## config.mk

```make
export PLATFORM = asap7
export DESIGN_NAME = fifo_stream_reader_flat
export DESIGN_NICKNAME = d
export VERILOG_FILES = /design/src/rtl/fifo_stream_reader_if.sv /design/src/rtl/fifo_stream_reader.sv /design/src/flat_wrapper.sv
export SDC_FILE = /design/constraint.sdc
export NUM_CORES = 1
export LEC_CHECK = 0
export BUFFER_PORTS_ARGS = -buffer_cell BUFx2_ASAP7_75t_R
export CAP_MARGIN = 15
export CORE_MARGIN = 1
export CORE_UTILIZATION = 45
export CORNER = BC
export CTS_BUF_LIST = BUFx4_ASAP7_75t_R BUFx8_ASAP7_75t_R BUFx16f_ASAP7_75t_R
export CTS_CLUSTER_DIAMETER = 8
export DETAILED_ROUTE_END_ITERATION = 10
export MAX_ROUTING_LAYER = M5
export PLACE_DENSITY_LB_ADDON = 0.08
export SYNTH_ARGS = -nofsm -noshare
export SYNTH_HDL_FRONTEND = slang
export SYNTH_SLANG_ARGS = --single-unit
```

## constraint.sdc

```tcl
# times in ps, capacitances in fF
create_clock -name clk -period 560 [get_ports clk]
set_input_delay 112 -clock clk [delete_from_list [all_inputs] [get_ports clk]]
set_output_delay 112 -clock clk [all_outputs]
set_load 3 [all_outputs]
```

## src/rtl/fifo_stream_reader_if.sv

```systemverilog
// FIFO read port plus downstream valid/ready stream, bundled for the stream reader.
// Pure wiring: no latency of its own.
// Backpressure is carried on m_ready; the FIFO side is throttled through fifo_rd_en.
interface fifo_stream_reader_if #(
    parameter int DATA_W = 8
);
    logic              fifo_empty;
    logic              fifo_rd_en;
    logic [DATA_W-1:0] fifo_rd_data;
    logic              m_valid;
    logic [DATA_W-1:0] m_data;
    logic              m_ready;

    modport master (
        input  fifo_empty,
        input  fifo_rd_data,
        input  m_ready,
        output fifo_rd_en,
        output m_valid,
        output m_data
    );

    modport slave (
        output fifo_empty,
        output fifo_rd_data,
        output m_ready,
        input  fifo_rd_en,
        input  m_valid,
        input  m_data
    );
endinterface

```

## src/rtl/fifo_stream_reader.sv

```systemverilog
// Pops a 1-cycle-latency FIFO and re-presents its words on a valid/ready stream.
// Latency: pop issued at edge N gives m_valid/m_data after edge N+1; 1 word/cycle sustained.
// Backpressure: 2-entry buffer; pops are credit-limited so at most 2 words are buffered or in flight.
module fifo_stream_reader #(
    parameter int DATA_W = 8,
    parameter int CNT_W  = 16
) (
    input  logic                 clk,
    input  logic                 rst_n,
    input  logic                 en,
    fifo_stream_reader_if.master sif,
    output logic [CNT_W-1:0]     rd_count
);

    typedef enum logic [1:0] {
        EMPTY = 2'd0,
        ONE   = 2'd1,
        TWO   = 2'd2
    } state_t;

    state_t            state;
    logic              inflight;
    logic              valid_q;
    logic [DATA_W-1:0] head_dat;
    logic [DATA_W-1:0] tail_dat;
    logic [1:0]        occ;
    logic              pop;
    logic              credit_ok;
    logic              issue;

    assign occ = state;
    assign pop = valid_q && sif.m_ready;

    // occ + inflight - pop < 2, rearranged to stay unsigned
    assign credit_ok = ({1'b0, occ} + {2'b0, inflight}) < (3'd2 + {2'b0, pop});
    assign issue     = rst_n && en && !sif.fifo_empty && credit_ok;

    assign sif.fifo_rd_en = issue;
    assign sif.m_valid    = valid_q;
    assign sif.m_data     = head_dat;

    always_ff @(posedge clk or negedge rst_n) begin
        if (!rst_n) begin
            state    <= EMPTY;
            inflight <= 1'b0;
            valid_q  <= 1'b0;
            head_dat <= '0;
            tail_dat <= '0;
            rd_count <= '0;
        end else begin
            inflight <= issue;
            if (pop) begin
                rd_count <= rd_count + CNT_W'(1);
            end
            case (state)
                EMPTY: begin
                    if (inflight) begin
                        head_dat <= sif.fifo_rd_data;
                        valid_q  <= 1'b1;
                        state    <= ONE;
                    end
                end
                ONE: begin
                    if (inflight && !pop) begin
                        tail_dat <= sif.fifo_rd_data;
                        state    <= TWO;
                    end else if (inflight && pop) begin
                        head_dat <= sif.fifo_rd_data;
                    end else if (pop) begin
                        valid_q <= 1'b0;
                        state   <= EMPTY;
                    end
                end
                TWO: begin
                    // capture without pop cannot happen here: credit rule blocks the issue
                    if (pop) begin
                        head_dat <= tail_dat;
                        if (inflight) begin
                            tail_dat <= sif.fifo_rd_data;
                        end else begin
                            state <= ONE;
                        end
                    end
                end
                default: begin
                    valid_q <= 1'b0;
                    state   <= EMPTY;
                end
            endcase
        end
    end

endmodule

```

## src/flat_wrapper.sv

```systemverilog
// flat-port wrapper written by rule: the top's interface ports become plain ports
module fifo_stream_reader_flat 
#(
    parameter int DATA_W = 8,
    parameter int CNT_W  = 16
)
  (clk, rst_n, en, rd_count, sif_fifo_empty, sif_fifo_rd_data, sif_m_ready, sif_fifo_rd_en, sif_m_valid, sif_m_data);
  fifo_stream_reader_if #(.DATA_W(DATA_W)) sif_i ();
  input  logic clk;
  input  logic rst_n;
  input  logic en;
  output logic [CNT_W-1:0] rd_count;
  input wire logic [$bits(sif_i.fifo_empty)-1:0] sif_fifo_empty;
  input wire logic [$bits(sif_i.fifo_rd_data)-1:0] sif_fifo_rd_data;
  input wire logic [$bits(sif_i.m_ready)-1:0] sif_m_ready;
  output wire logic [$bits(sif_i.fifo_rd_en)-1:0] sif_fifo_rd_en;
  output wire logic [$bits(sif_i.m_valid)-1:0] sif_m_valid;
  output wire logic [$bits(sif_i.m_data)-1:0] sif_m_data;
  assign sif_i.fifo_empty = sif_fifo_empty;
  assign sif_i.fifo_rd_data = sif_fifo_rd_data;
  assign sif_i.m_ready = sif_m_ready;
  assign sif_fifo_rd_en = sif_i.fifo_rd_en;
  assign sif_m_valid = sif_i.m_valid;
  assign sif_m_data = sif_i.m_data;
  fifo_stream_reader #(.DATA_W(DATA_W), .CNT_W(CNT_W)) u_core (.clk(clk), .rst_n(rst_n), .en(en), .sif(sif_i), .rd_count(rd_count));
endmodule
```

==> impl_metrics.csv, run 1 <==
group,metric,value,unit
die,row_count,28,
routing,wl_m4,21,µm
run,drv_cap,0,
synth,syn-instance-count,179,
worst_setup_path,cpMaxStageDelayCell,"BUFx2",
synth,ys_types,26,
worst_setup_path,crit_buf_inv,2,
worst_setup_path,worst-setup-path-type,"in -> out",
hold_path,holdCritStartpoint,"u_core.sif.m_data[0]",
routing,vias_per_cell,5.619,
synth,synth-seq-cells,36,
clock_tree,cts.sinks,36,
die,core-area,57.97,µm²
sta,period_share,60.63,%
power,peakVddDrop,0.9957,mV
sta,fin_skew,2.423,ps
power,power_density,5031,mW/mm²
worst_setup_path,path_cells,"BUFx2, AND4x1, BUFx2",
sta,setup_viol,0,
clock_tree,cts_resized,0,
placement,place_congestion,0.5465,
clock_tree,clkTransAtPathRegs,16,ps
hold_path,worstHoldEndpoint,"u_core.sif.m_data[0]",
sta,hold_viol,0,
synth,syn_avg_cell_area,0.1500,µm²
clock_tree,htreeDepth,2,
clock_tree,cts_tree,"done",
die,die_y,9.723,µm
placement,numPortBuffers,38,
global_routing,grtUsageTotal,7.949,%
worst_setup_path,path_delay_family,"buffers and inverters",
routing,wirelength,449,µm
hold_path,hold_depth,2,
sta,worst_pin_slew,120.1,ps
worst_setup_path,end_kind,"output port",
sta,maxSlewViolCount,0,
routing,drt-m2-wl,193,µm
synth,synth_area,26.84,µm²
finish,area_growth_syn_to_layout,23.74,%
finish,layout_commonest_cell,"BUFx2",
sta,max_freq,2.945,GHz
finish,layout-drive-gt1-share,35.43,%
die,start_util,46.30,%
finish,antenna_cells,0,
finish,mostFrequentLayoutCells,"BUFx2 (38), DFFASRHQNx1 (36), TIEHIx1 (36), INVx1 (29), OA21x2 (19)",
routing,dr.pass1.iters,3,
finish,design_area,33.21,µm²
worst_setup_path,worst-path-max-fanout,37,
clock_tree,cts_setup_buffers,0,
worst_setup_path,rr_worst_depth,4,
routing,m3_length,218,µm
worst_setup_path,start_kind,"input pin",
routing,routedWlPerCell,1.448,µm
global_routing,grt_pass1_vias,1640,
routing,drc,0,
clock_tree,cts_buffer_depth,2,
synth,yosys_warnings,1,
sta,timing.max_slew.rel_slack,62.48,%
routing,vias,1742,
placement,dpl_cell_area,32.32,µm²
worst_setup_path,r2r_end,"u_core.sif.m_data[4]",
clock_tree,ctsHoldBuffers,0,
clock_tree,root_buffer,"BUFx4",
die,pin_count,39,
sta,timing.final.crit_period,339.5,ps
clock_tree,insertion_delay,41,ps
worst_setup_path,r2r-start,"u_core.inflight",
sta,fin_setup_tns,0,ps
placement,hpwl,334.2,µm
finish,nets,266,
synth,synth_seq_area_share,50.84,%
worst_setup_path,r2r_setup_slack,361,ps
clock_tree,cts_inserted_buffers,5,
global_routing,overflow,0,
global_routing,grt_max_degree,38,
worst_setup_path,cp_slowest_stage_delay,52,ps
routing,ant_nets,0,
worst_setup_path,worstPathRequired,448,ps
routing,drtIter0Drc,5,
hold_path,hold_class,"reg -> reg",
routing,dr.max_layer_used,"M5",
status,run_status,"finished clean",
global_routing,grt_first_pass_wirelength,764,µm
die,chipWidth,9.723,µm
worst_setup_path,cp.arrival,228,ps
worst_setup_path,path_common_cell,"BUFx2",
die,design.die.area,94.54,µm²
sta,rsz0062_at_grt,"false",
power,p_leak,19.40,nW
-- kinds of logic (layout without fill, tap and decap cells) --
family | Yosys count | count (layout) | synth area share [%]
AND/OR/NAND/NOR | 55 | 55 | 19.23
other | 1 | 36 | 0.1630
flip-flops | 36 | 36 | 50.84
AO/OA/AOI/OAI | 37 | 37 | 14.56
XOR/XNOR | 14 | 14 | 8.528
buffers and inverters | 36 | 76 | 6.681
-- metal layers --
layer  GRT usage (%)  vias up
M1                 -      683
M2             14.68      954
M3             11.29       76
M4             2.024       29
M5             1.979        0
M6                 -        0
M7                 -        -
-- worst max path at each step --
| stage | startpoint | endpoint | slack, ps | depth (start not counted) |
|---|---|---|---|---|
| after floorplan | sif_m_ready | sif_fifo_rd_en | 259 | 4 |
| after global placement | rst_n | sif_fifo_rd_en | 220 | 3 |
| after detailed placement | rst_n | sif_fifo_rd_en | 218 | 3 |
| after CTS | rst_n | sif_fifo_rd_en | 218 | 3 |
| after global routing | rst_n | sif_fifo_rd_en | 212 | 3 |
| final | rst_n | sif_fifo_rd_en | 220 | 3 |
-- flip-flops by register name (all words and copies together) (netlist names) --
name                flops
u_core.inflight         1
u_core.occ              2
u_core.rd_count        16
u_core.sif.m_data       8
u_core.sif.m_valid      1
u_core.tail_dat         8
-- worst min-delay path, delay by kind of cell (launching register included) --
family | cells | cell delay (ps)
AOI/OAI and AO/OA | 1 | 5
DFF | 1 | 41
and+or+nand+nor | 1 | 13
-- layout make-up --
cell class	instances	area, µm²
clock buffer	8	0.8894
fill	349	24.76
inverter	30	1.341
multi-input combinational	106	11.36
sequential	36	13.65
tap	56	1.633
tie	36	1.575
timing repair buffer	38	2.770
-- cells in the mapped netlist, drive strengths merged --
master / count / area (µm²)
AND2: 5 / 0.4374
AND3: 2 / 0.1750
AND4: 2 / 0.2187
AO21: 5 / 0.4374
AO22: 1 / 0.1312
BUF: 6 / 0.4520
DFFASRHQN: 36 / 13.65
INV: 30 / 1.341
NAND2: 18 / 1.575
NOR2: 1 / 0.08748
NOR3: 1 / 0.1604
OA21: 19 / 1.939
OA211: 1 / 0.1166
OAI21: 11 / 1.283
OR2: 3 / 0.2624
OR3: 17 / 1.575
OR4: 3 / 0.3208
OR5: 3 / 0.3499
TIEHI: 1 / 0.04374
XNOR2: 14 / 2.289
-- through the flow --
step / hold slack, ps / utilization [%] / setup slack (ps) / cells / power, mW
floorplan: 44.57 / - / 259.4 / 214 / 0.09293
CTS: 46.35 / 57.29 / 217.8 / 310 / 0.1679
finish: 46.08 / 57.29 / 220.5 / 310 / 0.1671
global route: 48.15 / 57.29 / 212.3 / 310 / 0.1717
global placement: 45.86 / 55.76 / 219.9 / 302 / 0.1005
detailed placement: 45.80 / 55.76 / 218.0 / 302 / 0.1006
-- report_power, final --
group          switching, mW  internal [mW]
Combinational         0.0103        0.00644
Clock                 0.0309         0.0377
Sequential           0.00217         0.0795
Power figures use the tool's default switching activity.
==> run 2, diff against run 1 <==
Settings changed: ABC_AREA set to 1.
Clock period 560 ps to 296 ps, I/O delays scaled along.
==> run 2 against run 1 <==
Effect of this change:
- combinational power rose to 20 times the previous value
- first-iteration DRC count rose to 4.6 times the previous value
- routed wire length grew 4.7%
- worst hold slack lost 17 ps
==> impl_metrics.csv, run 2 <==
group,metric,value,unit
worst_setup_path,worstPathRequired,237,ps
power,clkPwrFrac,16.7,%
global_routing,overflow,0,
power,p_leak,16.87,nW
placement,numPortBuffers,38,
routing,vias,1923,
routing,wl_m4,25,µm
clock_tree,cts_tree,"done",
routing,m3_length,230,µm
routing,drt-m2-wl,193,µm
synth,synth_comb_area_leader,"simple AND/OR/NAND/NOR gates",
placement,place_congestion,0.5413,
synth,ys_top_cells_by_count,"INVx1 (47), DFFASRHQNx1 (36), NOR2x1 (31), NAND2x1 (16)",
power,swShare,40.73,%
global_routing,grt_max_degree,37,
synth,yosys-top-cells-area,"DFFASRHQNx1 (44%), NOR2x1 (8.7%), INVx1 (6.6%), NAND3x1 (4.7%), XOR2x2 (4.7%)",
power,power_density,21160,mW/mm²
synth,synth_area,31.01,µm²
finish,final_cells,358,
power,peakVddDrop,3.972,mV
global_routing,grt_first_pass_wirelength,829,µm
synth,yosys.area_share.simple,27.60,%
power,seqPwrFrac,41.7,%
sta,fin_skew,2.260,ps
synth,synthXorXnorAreaFrac,4.654,%
clock_tree,htreeDepth,2,
synth,synth_flop_cell,"DFFASRHQNx1",
power,power.internal,0.4669,mW
placement,dp_cells,350,
routing,drc,0,
synth,synth_seq_area_share,44.01,%
worst_setup_path,end_kind,"output port",
hold_path,hold_class,"in -> reg",
finish,layout_commonest_cell,"INVx1",
power,power,0.7878,mW
synth,synth-seq-cells,36,
finish,largest_register_ff_count,16,
synth,yosys_warnings,1,
worst_setup_path,worst-path-max-fanout,5,
worst_setup_path,cp.arrival,194,ps
global_routing,grt_pass1_vias,1902,
run,drv_cap,0,
synth,synth_largest_area_cell,"DFFASRHQNx1",
placement,hpwl,362.1,µm
synth,ys_types,25,
sta,max_freq,3.951,GHz
die,design.die.area,106.1,µm²
power,combPwrFrac,41.6,%
die,pin_count,39,
sta,timing.max_slew.rel_slack,72.38,%
sta,period_share,85.51,%
clock_tree,ctsHoldBuffers,0,
routing,wirelength,470,µm
clock_tree,clkTransAtPathRegs,16,ps
die,core-area,66.92,µm²
die,die_y,10.30,µm
die,chipWidth,10.30,µm
finish,layout-drive-gt1-share,26.85,%
die,row_count,30,
power,power_switching,0.3209,mW
synth,yosys.cell_count.top_type,"INVx1",
clock_tree,cts_inserted_buffers,5,
global_routing,grtUsageTotal,7.763,%
worst_setup_path,startpoint,"u_core.sif.m_valid",
finish,nets,310,
sta,maxSlewViolCount,0,
finish,n_fill_cell,387,
finish,area_growth_syn_to_layout,20.03,%
synth,syn-instance-count,220,
routing,routedWlPerCell,1.313,µm
clock_tree,cts_resized,0,
finish,regMostFlops,"u_core.rd_count",
routing,ant_nets,0,
sta,setup_viol,0,
sta,fin_setup_tns,0,ps
clock_tree,root_buffer,"BUFx4",
finish,antenna_cells,0,
sta,hold_viol,0,
synth,synth_fa_ha_area_share,0,%
sta,timing.final.crit_period,253.1,ps
routing,vias_per_cell,5.372,
clock_tree,insertion_delay,41,ps
clock_tree,cts.sinks,36,
worst_setup_path,r2r-start,"u_core.occ[0]",
synth,synthArstFlopShare,100.0,%
worst_setup_path,start_kind,"register",
sta,worst_pin_slew,88.38,ps
routing,drtIter0Drc,23,
sta,rsz0062_at_grt,"false",
finish,mostFrequentLayoutCells,"INVx1 (47), BUFx2 (38), DFFASRHQNx1 (36), TIEHIx1 (36), NOR2x1 (31)",
clock_tree,cts_setup_buffers,0,
worst_setup_path,worst-setup-path-type,"reg -> out",
synth,synth_compound_area_share,13.02,%
routing,dr.pass1.iters,2,
synth,syn_avg_cell_area,0.1410,µm²
clock_tree,cts_buffer_depth,2,
status,run_status,"finished clean",
synth,synth.top_cell.area_share,44.01,%
hold_path,holdCritStartpoint,"sif_fifo_rd_data[4]",
die,start_util,46.34,%
run 2: changes by cell type after synthesis, moves of 11 or more:
cell / delta
NOR2x1: +30
OR3x1: -15
XNOR2x2: -11
OA21x2: -18
INVx1: +18
run 2: final timing paths:
kind                                        end  slack [ps]  cells past startpoint
max                              sif_fifo_rd_en          43                      6
min                          u_core.tail_dat[4]          29                      3
max reg2reg                u_core.sif.m_data[7]          93                      4
min reg2reg                u_core.sif.m_data[6]          39                      1
max in group asynchronous  u_core.sif.m_data[4]         233                      2
min in group asynchronous   u_core.rd_count[14]          39                      2
run 2: final cells by class:
class | instances | area (µm²) | share of cell area, %
Timing Repair Buffer | 40 | 2.945 | 7.912
Sequential cell | 36 | 13.65 | 36.66
Multi-Input combinational cell | 126 | 14.04 | 37.72
Clock buffer | 8 | 0.8894 | 2.389
Inverter | 52 | 2.377 | 6.385
Tie cell | 36 | 1.575 | 4.230
Tap cell | 60 | 1.750 | 4.700
run 2: per-layer routing:
metal	global-route usage (%)	up-vias	share of wire [%]
M6	-	0	0
M2	12.97	1043	41
M3	11.62	71	49
M4	2.171	31	5.3
M5	2.492	0	4.5
M7	-	-	0
M1	-	778	-
run 2: stage by stage:
stage / cell area [µm²] / hold slack (ps) / util (%) / setup slack (ps)
after CTS: 37.22 / 28.51 / 55.62 / 41.83
after global routing: 37.22 / 27.86 / 55.62 / 36.34
final: 37.22 / 28.96 / 55.62 / 42.89
after detailed placement: 36.33 / 39.48 / 54.29 / 76.48
after floorplan: 32.54 / 38.00 / - / 96.70
after global placement: 36.33 / 39.22 / 54.29 / 78.34
run 2: power by group through the flow:
stage | Clock [mW] | Sequential, mW | Combinational, mW
global route | 0.139 | 0.334 | 0.346
detailed placement | 0 | 0.333 | 0.331
global placement | 0 | 0.333 | 0.331
floorplan | 0 | 0.320 | 0.284
finish | 0.131 | 0.328 | 0.328
CTS | 0.134 | 0.329 | 0.332
run 2: logic make-up after synthesis:
family / Yosys count
XOR/XNOR: 9
AO/OA/AOI/OAI: 37
flip-flops: 36
buffers and inverters: 57
AND/OR/NAND/NOR: 80
other: 1
run 2: critical path, stage by stage (launching register included):
cell	delay (ps)
DFFASRHQNx1	57
INVx2	12
NAND2x1	12
NOR2x1	19
AO21x1	16
AND3x1	19
BUFx2	18
==> run 3, diff against run 2 <==
Settings changed: CORE_UTILIZATION 45 to 51.
==> run 3 against run 2 <==
Effect of this change:
- global-route usage rose by 0.71 points
- cell count fell by 1.4%
- first-iteration DRC count fell by 39%
- final area fell by 0.39%
- die area fell by 9.5%
- power fell by 0.29%
- sequential share of layout area rose by 0.14 points
- worst setup slack improved by 0.90 ps
- core utilization rose by 7.9 points
- fmax rose by 0.36%
- critical path type unchanged
- critical endpoint unchanged
- largest cell class unchanged
- largest power group unchanged
==> impl_metrics.csv, run 3 (synthesized netlist as in run 2, its figures left out) <==
group,metric,value,unit
worst_setup_path,critPathCapture,"sif_fifo_rd_en",
power,peakVddDrop,3.629,mV
global_routing,grt_max_degree,37,
die,chipWidth,9.797,µm
clock_tree,cts_setup_buffers,0,
routing,routedWlPerCell,1.300,µm
finish,design_area,37.08,µm²
routing,ant_nets,0,
die,start_util,53.12,%
sta,rsz0062_at_grt,"false",
placement,dp_cells,346,
power,seqPwrFrac,41.8,%
placement,dpl_worst_slack,76.66,ps
die,die_y,9.797,µm
global_routing,grtUsagem4,3.016,%
finish,regMostFlops,"u_core.rd_count",
clock_tree,ctsHoldBuffers,0,
power,swShare,40.64,%
power,p_leak,16.87,nW
sta,worst_pin_slew,80.59,ps
die,design.die.area,95.98,µm²
worst_setup_path,worstPathRequired,237,ps
finish,area_growth_syn_to_layout,19.56,%
sta,max_freq,3.965,GHz
placement,place_congestion,0.5298,
finish,mostFrequentLayoutCells,"INVx1 (47), BUFx2 (38), DFFASRHQNx1 (36), TIEHIx1 (36), NOR2x1 (31)",
power,combPwrFrac,41.8,%
clock_tree,htreeDepth,2,
sta,fin_setup_tns,0,ps
placement,numPortBuffers,38,
die,pin_count,39,
run,drv_cap,0,
clock_tree,cts_buffer_depth,2,
routing,drtIter0Drc,14,
placement,dpl_cell_area,36.22,µm²
worst_setup_path,rr_worst_depth,4,
routing,vias,1890,
clock_tree,cts.sinks,36,
power,clkPwrFrac,16.4,%
die,core-area,58.38,µm²
power,power.internal,0.4662,mW
global_routing,use_m2,13.01,%
clock_tree,cts_tree,"done",
worst_setup_path,r2r-start,"u_core.occ[0]",
worst_setup_path,worst-setup-path-type,"reg -> out",
sta,fin_skew,2.277,ps
finish,largest_register_ff_count,16,
hold_path,hold_class,"in -> reg",
sta,layout_setup_ws,43.79,ps
routing,dr.pass1.iters,2,
finish,layout_commonest_cell,"INVx1",
power,power_switching,0.3193,mW
clock_tree,cts_inserted_buffers,5,
clock_tree,clkTransAtPathRegs,16,ps
status,run_status,"finished clean",
routing,wirelength,459,µm
power,power_density,21190,mW/mm²
clock_tree,cts_resized,0,
sta,setup_viol,0,
sta,timing.final.crit_period,252.2,ps
sta,hold_viol,0,
global_routing,grt_pass1_vias,1870,
finish,nets,310,
finish,final_cells,353,
clock_tree,insertion_delay,41,ps
sta,period_share,85.21,%
routing,vias_per_cell,5.354,
sta,maxSlewViolCount,0,
global_routing,grtUsagem3,13.36,%
power,power,0.7855,mW
finish,antenna_cells,0,
worst_setup_path,cp.arrival,193,ps
global_routing,overflow,0,
finish,layout-drive-gt1-share,26.60,%
worst_setup_path,startpoint,"u_core.sif.m_valid",
global_routing,grt-busiest-layer,"M3",
die,row_count,28,
clock_tree,root_buffer,"BUFx4",
worst_setup_path,start_kind,"register",
global_routing,grt_first_pass_wirelength,810,µm
finish,n_fill_cell,340,
placement,hpwl,355.6,µm
worst_setup_path,r2r_setup_slack,96,ps
sta,timing.max_slew.rel_slack,74.82,%
finish,seq_area,13.65,µm²
worst_setup_path,r2r_end,"u_core.sif.m_data[1]",
worst_setup_path,end_kind,"output port",
routing,drc,0,
finish,multi_input_area,14.04,µm²
worst_setup_path,worst-path-max-fanout,5,
global_routing,grtUsageTotal,8.471,%
-- run 3: changes by cell type in the layout (fill, tap and decap cells not counted) --
cell	before	now
BUFx4	7	5
BUFx8	1	2
-- run 3: critical path: stages (launching register included) --
cell	delay (ps)
DFFASRHQNx1	56
INVx2	12
NAND2x1	13
NOR2x1	19
AO21x1	15
AND3x1	20
BUFx2	18
-- run 3: routing by layer --
metal | wire length [µm] | vias up
M7 | 0 | -
M6 | 0 | 0
M5 | 19 | 0
M4 | 31 | 27
M3 | 233 | 63
M2 | 176 | 1023
M1 | - | 777
-- run 3: power groups by stage --
stage / clock network [mW] / logic (mW) / registers [mW]
6_report: 0.129 / 0.328 / 0.328
2_1_floorplan: 0 / 0.284 / 0.320
3_3_place_gp: 0 / 0.330 / 0.333
5_1_grt: 0.137 / 0.347 / 0.334
4_1_cts: 0.131 / 0.333 / 0.329
3_5_place_dp: 0 / 0.332 / 0.334
-- run 3: through the flow --
stage	hold WS, ps	utilization [%]
global route	28.54	63.51
global placement	39.10	62.04
finish	28.97	63.51
floorplan	38.00	-
CTS	28.55	63.51
detailed placement	39.48	62.04
-- run 3: worst min path at each step --
stage                      endpoint                 start  cells after the start  slack (ps)
2_1_floorplan  u_core.sif.m_data[5]  u_core.sif.m_data[5]                      1          38
3_3_place_gp   u_core.sif.m_data[5]  u_core.sif.m_data[5]                      1          39
3_5_place_dp   u_core.sif.m_data[1]  u_core.sif.m_data[1]                      1          39
4_1_cts          u_core.tail_dat[0]   sif_fifo_rd_data[0]                      3          29
5_1_grt          u_core.tail_dat[1]   sif_fifo_rd_data[1]                      3          29
6_report         u_core.tail_dat[0]   sif_fifo_rd_data[0]                      3          29
-- run 3: area by class of cell --
type | count | area share (%)
multi-input cells | 126 | 37.87
flip-flops and latches | 36 | 36.81
repair buffers | 40 | 7.943
inverters | 52 | 6.410
well taps | 56 | 4.404
tie cells | 36 | 4.247
clock buffers | 7 | 2.320
